$ cat src/rtl/down_counter_pkg.sv
// ============================================================================
// Module      : down_counter_pkg
// Description : Shared state encoding and active-low 7-segment lookup table
//               for the down_counter block.
// Revision    : 1.0 - initial release
// ============================================================================
`default_nettype none

package down_counter_pkg;

    typedef enum logic [1:0] {
        IDLE = 2'd0,
        RUN  = 2'd1,
        HALT = 2'd2
    } state_t;

    // Segment order is gfedcba, active-low; index is the hex digit 0-F.
    localparam logic [6:0] SEG7 [16] = '{
        7'h40, 7'h79, 7'h24, 7'h30,
        7'h19, 7'h12, 7'h02, 7'h78,
        7'h00, 7'h10, 7'h08, 7'h03,
        7'h46, 7'h21, 7'h06, 7'h0E
    };

endpackage

`default_nettype wire

$ cat src/rtl/down_counter_seg7_decode.sv
// ============================================================================
// Module      : seg7_decode
// Description : Combinational 4-bit to active-low 7-segment (gfedcba) decoder.
// Revision    : 1.0 - initial release
// ============================================================================
`default_nettype none

module seg7_decode
    import down_counter_pkg::*;
(
    input  logic [3:0] i_digit,
    output logic [6:0] o_seg
);

    assign o_seg = SEG7[i_digit];

endmodule

`default_nettype wire

$ cat src/rtl/down_counter.sv
// ============================================================================
// Module      : down_counter
// Description : Clock-enabled down counter stepped by rising edges of a
//               divided-clock bit, with load, run/pause and terminal count.
//               Optional registered HEX output when DOWN_COUNTER_HEX_EN is defined.
// Revision    : 1.0 - initial release
// ============================================================================
`default_nettype none

module down_counter
    import down_counter_pkg::*;
#(
    parameter int WIDTH        = 4,
    parameter int STOP_AT_ZERO = 0
) (
    input  logic             clock,
    input  logic             reset_n,
    input  logic             rate_in,
    input  logic             run,
    input  logic             load,
    input  logic [WIDTH-1:0] load_val,
    output logic [WIDTH-1:0] count,
    output logic             zero,
    output logic             tc_pulse
`ifdef DOWN_COUNTER_HEX_EN
    ,
    output logic [6:0]       hex
`endif
);

    localparam logic [WIDTH-1:0] c_MAX = {WIDTH{1'b1}};

    logic             r_rate_q;
    logic             w_tick;
    state_t           r_state;
    state_t           w_state_nxt;
    logic [WIDTH-1:0] r_count;
    logic [WIDTH-1:0] w_count_nxt;
    logic             r_tc;
    logic             w_tc_nxt;

    // rate_q resets high so a rate_in already high at release is not a tick.
    assign w_tick = rate_in & ~r_rate_q;

    always_ff @(posedge clock or negedge reset_n) begin
        if (!reset_n) begin
            r_rate_q <= 1'b1;
            r_state  <= IDLE;
            r_count  <= c_MAX;
            r_tc     <= 1'b0;
        end else begin
            r_rate_q <= rate_in;
            r_state  <= w_state_nxt;
            r_count  <= w_count_nxt;
            r_tc     <= w_tc_nxt;
        end
    end

    always_comb begin
        w_state_nxt = r_state;
        w_count_nxt = r_count;
        w_tc_nxt    = 1'b0;
        if (load) begin
            w_count_nxt = load_val;
            if (r_state == HALT) begin
                w_state_nxt = IDLE;
            end
        end else begin
            case (r_state)
                IDLE: begin
                    if (run) begin
                        w_state_nxt = RUN;
                    end
                end
                RUN: begin
                    if (!run) begin
                        w_state_nxt = IDLE;
                    end else if (w_tick) begin
                        if (r_count != '0) begin
                            w_count_nxt = r_count - WIDTH'(1);
                        end else begin
                            w_tc_nxt = 1'b1;
                            if (STOP_AT_ZERO != 0) begin
                                w_state_nxt = HALT;
                            end else begin
                                w_count_nxt = c_MAX;
                            end
                        end
                    end
                end
                HALT: begin
                    if (!run) begin
                        w_state_nxt = IDLE;
                    end
                end
                default: begin
                    w_state_nxt = IDLE;
                end
            endcase
        end
    end

    assign count    = r_count;
    assign zero     = (r_count == '0);
    assign tc_pulse = r_tc;

`ifdef DOWN_COUNTER_HEX_EN
    localparam logic [3:0] c_RESET_NIB = (WIDTH >= 4) ? 4'hF : 4'((1 << WIDTH) - 1);

    logic [3:0] w_nib;
    logic [6:0] w_seg;
    logic [6:0] r_hex;

    // Narrow counters are zero-extended to a full hex digit.
    generate
        if (WIDTH >= 4) begin : g_nib_full
            assign w_nib = r_count[3:0];
        end else begin : g_nib_pad
            assign w_nib = {{(4 - WIDTH){1'b0}}, r_count};
        end
    endgenerate

    seg7_decode u_seg7_decode (
        .i_digit (w_nib),
        .o_seg   (w_seg)
    );

    always_ff @(posedge clock or negedge reset_n) begin
        if (!reset_n) begin
            r_hex <= SEG7[c_RESET_NIB];
        end else begin
            r_hex <= w_seg;
        end
    end

    assign hex = r_hex;
`endif

endmodule

`default_nettype wire

$ cat config.mk
export PLATFORM = ihp-sg13g2
export DESIGN_NAME = down_counter
export DESIGN_NICKNAME = d
export VERILOG_FILES = /design/src/rtl/down_counter_pkg.sv /design/src/rtl/down_counter_seg7_decode.sv /design/src/rtl/down_counter.sv
export SDC_FILE = /design/constraint.sdc
export NUM_CORES = 1
export LEC_CHECK = 0
export BUFFER_PORTS_ARGS = -buffer_cell sg13g2_buf_2
export CORE_AREA = 30 30 93 96
export DETAILED_ROUTE_END_ITERATION = 10
export DIE_AREA = 0 0 123 126
export PLACE_DENSITY = 0.46
export SLEW_MARGIN = 0
export SYNTH_ARGS = -nofsm -noshare
export SYNTH_HDL_FRONTEND = slang
export SYNTH_HIERARCHICAL = 1
export SYNTH_SLANG_ARGS = --single-unit
$ cat constraint.sdc
create_clock -name clock -period 0.8 [get_ports clock]
set_input_delay 0.16 -clock clock [delete_from_list [all_inputs] [get_ports clock]]
set_output_delay 0.16 -clock clock [all_outputs]
set_load 0.02 [all_outputs]
==> flow_summary.yaml, run 1 <==
cts:
  root_buffer: "buf_2"
  clock_path_buffers: 2
  clk_latency_ps: 150
  numCtsBuffers: 3
  clk_pin_slew_ps: 50
  cts_tree: "built"
  cts_htree_levels: 1
  clock-sinks: 7
yosys:
  synthCells: 38
  seq_area_frac_synth: 0.534
  ys_ff_latch: 7
  synthTopCellsByArea: "dfrbpq_1 53%, or4_1 6.8%, nand2b_1 5.6%"
  synth_warnings: 3
  synth_fp_nets: 47
  synth_top_area_frac: 0.534
  syn_avg_cell_area_um2: 16.9
  syn_area_um2: 642
  yosysUniqueCellTypes: 15
  synth_area_leader_cell: "dfrbpq_1"
route:
  vias: 310
  drt_iter0_markers: 26
  first_pass_iters: 2
  wl_mm: 1.60
  ant_nets: 0
  wl_per_cell_um: 26.1
  drc: 0
  viasPerCell: 5.08
flow_run:
  maxCapViolations: 0
pwr:
  p_total_uw: 788
  pwr_density_cell_nw_per_um2: 916
  power_leakage_nw: 198
  ir_worst_vdd_mv: 3.72
timing:
  setup_ws_ps: -10.4
  period_needed_ps: 810
  fin_skew_ps: 1.92
  slew_headroom: 0.952
  grt_setup_unrepaired: "true"
  timing.hold.ws_ps: 118
  hold_violations: 0
  period_share: 1.01
  max_freq_ghz: 1.23
  slew_viol_final: 0
  max_slew.worst_pin.slew_ps: 121
  drv_fanout: 0
  setup_viol: 1
worst_setup_path:
  crit_path_end_kind: "output port"
  crit_fanout: 2
  arrival_ps: 650
  critPathRequiredTime_ps: 640
  cp_cell_sequence: "nand3_1 -> nor2_1 -> buf_2"
  cp_slowest_cell: "dfrbpq_2"
  start_kind: "flip-flop"
  max_stage_delay_ps: 190
  crit_type: "flip-flop to output port"
final_layout:
  final_common_cell: "buf_2"
  multi_input_area_um2: 250
  final_cell_mix: "17 x buf_2, 5 x inv_1, 5 x dfrbpq_1, 5 x buf_1"
  syn_to_final_growth_pct: 33.9
  drive_gt1_frac: 0.377
  utilization: 0.214
  nFillCells: 298
  finalNetCount: 71
  ff_latch_area_um2: 347
  diodes: 0
hold_path:
  hold_class: "input port to flip-flop"
floorplanning:
  rows: 17
  start_util: 0.160
  core_um2: 4010
  die_h_um: 126
  die_width_um: 123
  die_area_um2: 15500
  io_pins: 15
  tapCellCount: 0
global_routing:
  grt_max_degree: 9
  globalRoute.totalOverflow: 0
  antenna_found_initial: 0
  grt_pass1_vias: 348
  grtUsageTotal: 0.0155
  grt_pass1_wl_mm: 2.39
run_status:
  outcome: "complete, but fails checks"
  violations: "negative setup slack"
placement:
  dp_hpwl_mm: 1.28
  gp_congestion: 0.514
  io_buffers: 14
-- state kept, by name, indices dropped and copies added, names as in the netlist --
| register | count |
|---|---|
| r_state | 1 |
| count | 4 |
| r_rate_q | 1 |
| tc_pulse | 1 |
-- through the flow --
stage                     instance area [µm²]  setup TNS (ps)  std cells  setup slack [ps]
after floorplan                           642               0         38               110
after detailed placement                  786               0         54              31.2
after global placement                    786               0         54              41.3
after global routing                      860           -88.7         61             -63.5
after CTS                                 844           -13.1         61             -13.1
final                                     860           -10.4         61             -10.4
-- logic make-up (layout without fill, tap and decap cells) --
family | Yosys count | count (layout) | share of synthesized area
simple gates | 18 | 18 | 0.280
flops | 7 | 7 | 0.534
buf+inv | 7 | 30 | 0.0763
compound gates | 4 | 4 | 0.0565
xor+xnor | 1 | 1 | 0.0226
mux | 1 | 1 | 0.0311
-- worst paths after layout --
| path | slack [ps] | end | cells past startpoint | start |
|---|---|---|---|---|
| max | -10 | zero | 3 | count[0]$_DFFE_PN1P_ |
| min | 120 | r_rate_q$_DFF_PN1_ | 2 | rate_in |
| min in group asynchronous | 250 | count[0]$_DFFE_PN1P_ | 1 | reset_n |
| min reg2reg | 350 | r_state[0]$_DFFE_PN0P_ | 1 | r_state[0]$_DFFE_PN0P_ |
| max in group asynchronous | 530 | count[3]$_DFFE_PN1P_ | 1 | reset_n |
| max reg2reg | 30 | count[3]$_DFFE_PN1P_ | 4 | count[0]$_DFFE_PN1P_ |
-- synthesized netlist by cell type --
master,instances
mux2_2,1
nand3_1,4
inv_1,5
nand2b_1,4
nand2_1,1
nor2_1,1
nor2b_1,3
or4_1,3
buf_1,1
o21ai_1,4
dfrbpq_1,7
xnor2_1,1
nand4_1,1
nor4_1,1
buf_4,1
-- critical path, delay by kind of cell (launching register included) --
kind | cells | cell delay [ps]
buffers and inverters | 1 | 110
AND/OR/NAND/NOR | 2 | 190
flip-flops | 1 | 190
-- power by group --
part | internal [mW] | switching (mW)
logic | 0.0589 | 0.0602
registers | 0.499 | 0.00846
clock network | 0.0778 | 0.0831
-- layer usage --
| metal | wire length (µm) | GRT usage | up-vias |
|---|---|---|---|
| Metal1 | - | - | 180 |
| Metal3 | 741 | 0.0252 | 2 |
| Metal2 | 851 | 0.0382 | 128 |
| Metal5 | 0 | 0 | - |
| Metal4 | 2 | 0 | 0 |
-- final cells by class --
type	count	share of cell area
sequential	7	0.403
multi-input combinational	24	0.291
timing repair buffer	21	0.234
inverter	5	0.0338
clock buffer	3	0.0316
clock inverter	1	0.00633
-- timing repair --
item / in CTS / in global routing
setup buffers: 3 / 0
resized for setup: 2 / 2
hold buffers: 0 / 0
pin swaps: 2 / 0
endpoints found under the setup margin: 1 / 4
Power figures use the tool's default switching activity.
==> inputs of run 2 (changes only) <==
--- a/config.mk
+++ b/config.mk
@@ -6,9 +6,9 @@
 export NUM_CORES = 1
 export LEC_CHECK = 0
 export BUFFER_PORTS_ARGS = -buffer_cell sg13g2_buf_2
-export CORE_AREA = 30 30 93 96
+export CORE_AREA = 18 18 81 84
 export DETAILED_ROUTE_END_ITERATION = 10
-export DIE_AREA = 0 0 123 126
+export DIE_AREA = 0 0 99 102
 export PLACE_DENSITY = 0.46
 export SLEW_MARGIN = 0
 export SYNTH_ARGS = -nofsm -noshare
==> flow_summary.yaml, run 2 (same netlist as run 1, synthesis figures left out) <==
global_routing:
  grt_pass1_wl_mm: 2.33
  grt_pass1_vias: 385
  globalRoute.totalOverflow: 0
  antenna_found_initial: 0
  grt_max_degree: 9
  grtUsageTotal: 0.0224
worst_setup_path:
  crit_type: "flip-flop to output port"
  arrival_ps: 650
  reg2regPathDepth: 4
  start_kind: "flip-flop"
  crit_fanout: 2
  critPathRequiredTime_ps: 640
  r2r_start: "count[2]$_DFFE_PN1P_"
  crit_path_end_kind: "output port"
  startpoint: "count[2]$_DFFE_PN1P_"
final_layout:
  drive_gt1_frac: 0.400
  nFillCells: 299
  largest_register_ffs: 4
  syn_to_final_growth_pct: 42.4
  utilization: 0.228
  stdcell_count: 65
  multi_input_area_um2: 254
  finalNetCount: 75
  final_cell_mix: "16 x buf_2, 9 x buf_1, 5 x inv_1"
  diodes: 0
  ff_latch_area_um2: 350
  final_common_cell: "buf_2"
cts:
  clock_path_buffers: 2
  cts_tree: "built"
  clk_latency_ps: 150
  cts_htree_levels: 1
  clk_pin_slew_ps: 50
  clock-sinks: 7
  root_buffer: "buf_2"
  numCtsBuffers: 3
floorplanning:
  rows: 17
  start_util: 0.160
  core_um2: 4010
  die_width_um: 99
  die_h_um: 102
  die_area_um2: 10100
  tapCellCount: 0
  io_pins: 15
pwr:
  ir_worst_vdd_mv: 3.19
  p_total_uw: 810
  power_leakage_nw: 195
  pwr_density_cell_nw_per_um2: 885
hold_path:
  hold_class: "input port to flip-flop"
  hold_depth: 2
  hold_start: "rate_in"
run_status:
  outcome: "complete, but fails checks"
  violations: "negative setup slack"
route:
  wl_mm: 1.45
  drt_iter0_markers: 20
  ant_nets: 0
  drc: 0
  wl_per_cell_um: 22.4
  vias: 317
  first_pass_iters: 4
  viasPerCell: 4.88
placement:
  io_buffers: 14
  dp_hpwl_mm: 1.09
  placed_cells: 55
  gp_congestion: 0.476
  post-place-ws_ps: 37.1
timing:
  period_share: 1.01
  drv_fanout: 0
  slew_headroom: 0.952
  setup_viol: 1
  hold_violations: 0
  fin_skew_ps: 1.51
  slew_viol_final: 0
  max_slew.worst_pin.slew_ps: 122
  max_freq_ghz: 1.24
  grt_setup_unrepaired: "true"
  period_needed_ps: 808
  setup_ws_ps: -7.70
  fin_setup_tns_ps: -7.70
flow_run:
  maxCapViolations: 0
[run 2: layout make-up]
| type | count | area share |
|---|---|---|
| Multi-Input combinational cell | 24 | 0.278 |
| Timing Repair Buffer | 25 | 0.268 |
| Inverter | 5 | 0.0357 |
| Sequential cell | 7 | 0.383 |
| Clock inverter | 1 | 0.00595 |
| Clock buffer | 3 | 0.0298 |
[run 2: layer usage]
metal | vias up | track usage | wire, µm
Metal4 | 0 | 0 | 20
Metal2 | 128 | 0.0550 | 775
Metal1 | 187 | - | -
Metal3 | 2 | 0.0364 | 657
Metal5 | - | 0 | 0
[run 2: worst paths after layout]
| check | end | slack (ps) |
|---|---|---|
| max | zero | -8 |
| min | r_rate_q$_DFF_PN1_ | 120 |
| max reg2reg | count[3]$_DFFE_PN1P_ | 50 |
| min reg2reg | r_state[0]$_DFFE_PN0P_ | 340 |
| max in group asynchronous | r_state[0]$_DFFE_PN0P_ | 520 |
| min in group asynchronous | count[2]$_DFFE_PN1P_ | 250 |
[run 2: worst max-delay path, stage by stage, from the launching register on]
cell      delay (ps)
dfrbpq_2         190
nand3_1          110
nor2_1            80
buf_2            120
[run 2: report_power, final]
group	internal (mW)	total (mW)	switching [mW]
Clock	0.0779	0.165	0.0868
Combinational	0.0709	0.134	0.0633
Sequential	0.502	0.510	0.00860
Total	0.651	0.810	0.159
[run 2: per-stage QoR]
stage                     area, µm²  hold WS [ps]
after floorplan                 642           211
after global placement          791           279
after detailed placement        791           281
after CTS                       867           112
after global routing            914          98.7
final                           914           119
[run 2: repair_timing]
| item | in CTS | in global routing |
|---|---|---|
| setup buffers | 5 | 2 |
| endpoints found under the hold margin | 0 | 0 |
| resized for setup | 3 | 7 |
| hold buffers | 0 | 0 |
| setup endpoints to repair | 1 | 7 |
| pin swaps | 2 | 6 |
| cloned | 0 | 0 |
==> inputs of run 3 (changes only) <==
--- a/config.mk
+++ b/config.mk
@@ -9,7 +9,7 @@
 export CORE_AREA = 18 18 81 84
 export DETAILED_ROUTE_END_ITERATION = 10
 export DIE_AREA = 0 0 99 102
-export PLACE_DENSITY = 0.46
+export PLACE_DENSITY = 0.45
 export SLEW_MARGIN = 0
 export SYNTH_ARGS = -nofsm -noshare
 export SYNTH_HDL_FRONTEND = slang
==> constraint.sdc (replaced) <==
create_clock -name clock -period 0.85 [get_ports clock]
set_input_delay 0.17 -clock clock [delete_from_list [all_inputs] [get_ports clock]]
set_output_delay 0.17 -clock clock [all_outputs]
set_load 0.02 [all_outputs]
==> flow_summary.yaml, run 3 (same netlist as run 1, synthesis figures left out) <==
run_status:
  outcome: "finished, final reports clean"
worst_setup_path:
  start_kind: "flip-flop"
  cp_cell_sequence: "nand3_1 -> nor2_1 -> buf_2"
  crit_type: "flip-flop to output port"
  reg2regPathDepth: 5
  max_stage_delay_ps: 200
  crit_fanout: 3
  startpoint: "count[1]$_DFFE_PN1P_"
  timing.rr.end: "count[2]$_DFFE_PN1P_"
  r2r_slack_ps: 60
  arrival_ps: 660
  crit_path_end_kind: "output port"
  r2r_start: "count[1]$_DFFE_PN1P_"
  critPathRequiredTime_ps: 680
  cp_slowest_cell: "dfrbpq_2"
  crit_end: "zero"
route:
  viasPerCell: 5.16
  metal3_length_um: 696
  wl_metal2_um: 784
  ant_nets: 0
  metal4_length_um: 0
  drt_iter0_markers: 52
  vias: 325
  drc: 0
  wl_per_cell_um: 23.5
  first_pass_iters: 2
  wl_mm: 1.48
timing:
  fin_setup_tns_ps: 0
  drv_fanout: 0
  slew_headroom: 0.955
  hold_violations: 0
  max_slew.worst_pin.slew_ps: 112
  slew_viol_final: 0
  setup_ws_ps: 18.9
  grt_setup_unrepaired: "true"
  fin_skew_ps: 0.697
  max_freq_ghz: 1.20
  setup_viol: 0
  period_needed_ps: 831
  period_share: 0.978
placement:
  io_buffers: 14
  post-place-ws_ps: 48.2
  gp_congestion: 0.476
  placed_cells: 54
final_layout:
  nFillCells: 303
  syn_to_final_growth_pct: 36.4
  largest_register_ffs: 4
  diodes: 0
  finalNetCount: 73
  final_common_cell: "buf_2"
  drive_gt1_frac: 0.381
  stdcell_count: 63
  final_cell_mix: "17 x buf_2, 7 x buf_1, 5 x inv_1"
global_routing:
  grt-busiest-layer: "Metal2"
  grt_max_degree: 9
  use_metal4: 0
  grt_pass1_wl_mm: 2.32
  grtUsageTotal: 0.0224
  antenna_found_initial: 0
  grtUsagemetal3: 0.0372
  grt_pass1_vias: 343
  globalRoute.totalOverflow: 0
  groute.layer.metal2.usage: 0.0541
floorplanning:
  io_pins: 15
  start_util: 0.160
  rows: 17
  tapCellCount: 0
  die_area_um2: 10100
  die_h_um: 102
  core_um2: 4010
  die_width_um: 99
hold_path:
  hold_depth: 2
  hold_class: "input port to flip-flop"
cts:
  numCtsBuffers: 3
  cts_hold_buf: 0
  cts_htree_levels: 1
  clock_path_buffers: 2
  clock-sinks: 7
  root_buffer: "buf_2"
  clk_pin_slew_ps: 50
  cts_tree: "built"
  clk_latency_ps: 150
pwr:
  power_leakage_nw: 196
  p_total_uw: 747
  ir_worst_vdd_mv: 2.22
  pwr_density_cell_nw_per_um2: 852
flow_run:
  maxCapViolations: 0
[run 3: cell types whose count changed in the layout (fill, tap and decap cells not counted), sizes merged]
cell | previous run | this run
buf | 28 | 26
[run 3: layer usage]
metal,up-vias,part of all wire
Metal1,184,-
Metal2,141,0.53
Metal3,0,0.47
Metal4,0,0
Metal5,-,0
[run 3: layout make-up]
type	instances	area (µm²)	area share
Multi-Input combinational cell	24	250	0.286
Clock buffer	3	27.2	0.0311
Sequential cell	7	348	0.398
Inverter	5	29.0	0.0331
Clock inverter	1	5.44	0.00621
Timing Repair Buffer	23	216	0.246
[run 3: where the power goes]
part | switching [mW] | internal [mW]
Sequential | 0.00884 | 0.471
Clock | 0.0788 | 0.0732
Combinational | 0.0564 | 0.0580
Total | 0.144 | 0.602
[run 3: through the flow]
stage,util,hold slack [ps],area (µm²)
6_report,0.219,134,876
5_1_grt,0.219,130,876
2_1_floorplan,-,221,642
3_3_place_gp,0.195,288,780
4_1_cts,0.205,132,824
3_5_place_dp,0.195,296,780
[run 3: critical path: cells and delay by family (launching register included)]
family	cells	cell delay, ps
AND/OR/NAND/NOR	2	200
buffers and inverters	1	110
flip-flops	1	200
[run 3: worst min path at each step]
stage | start | end | slack (ps)
final | rate_in | r_rate_q$_DFF_PN1_ | 130
after CTS | rate_in | r_rate_q$_DFF_PN1_ | 130
after detailed placement | rate_in | r_rate_q$_DFF_PN1_ | 300
after floorplan | rate_in | r_rate_q$_DFF_PN1_ | 220
after global routing | rate_in | r_rate_q$_DFF_PN1_ | 130
after global placement | rate_in | r_rate_q$_DFF_PN1_ | 290
[run 3: timing repair]
| item | in CTS | in global routing |
|---|---|---|
| setup endpoints to repair | 1 | 3 |
| pin swaps | 1 | 2 |
| setup buffers | 1 | 4 |
| gates resized for setup | 2 | 4 |
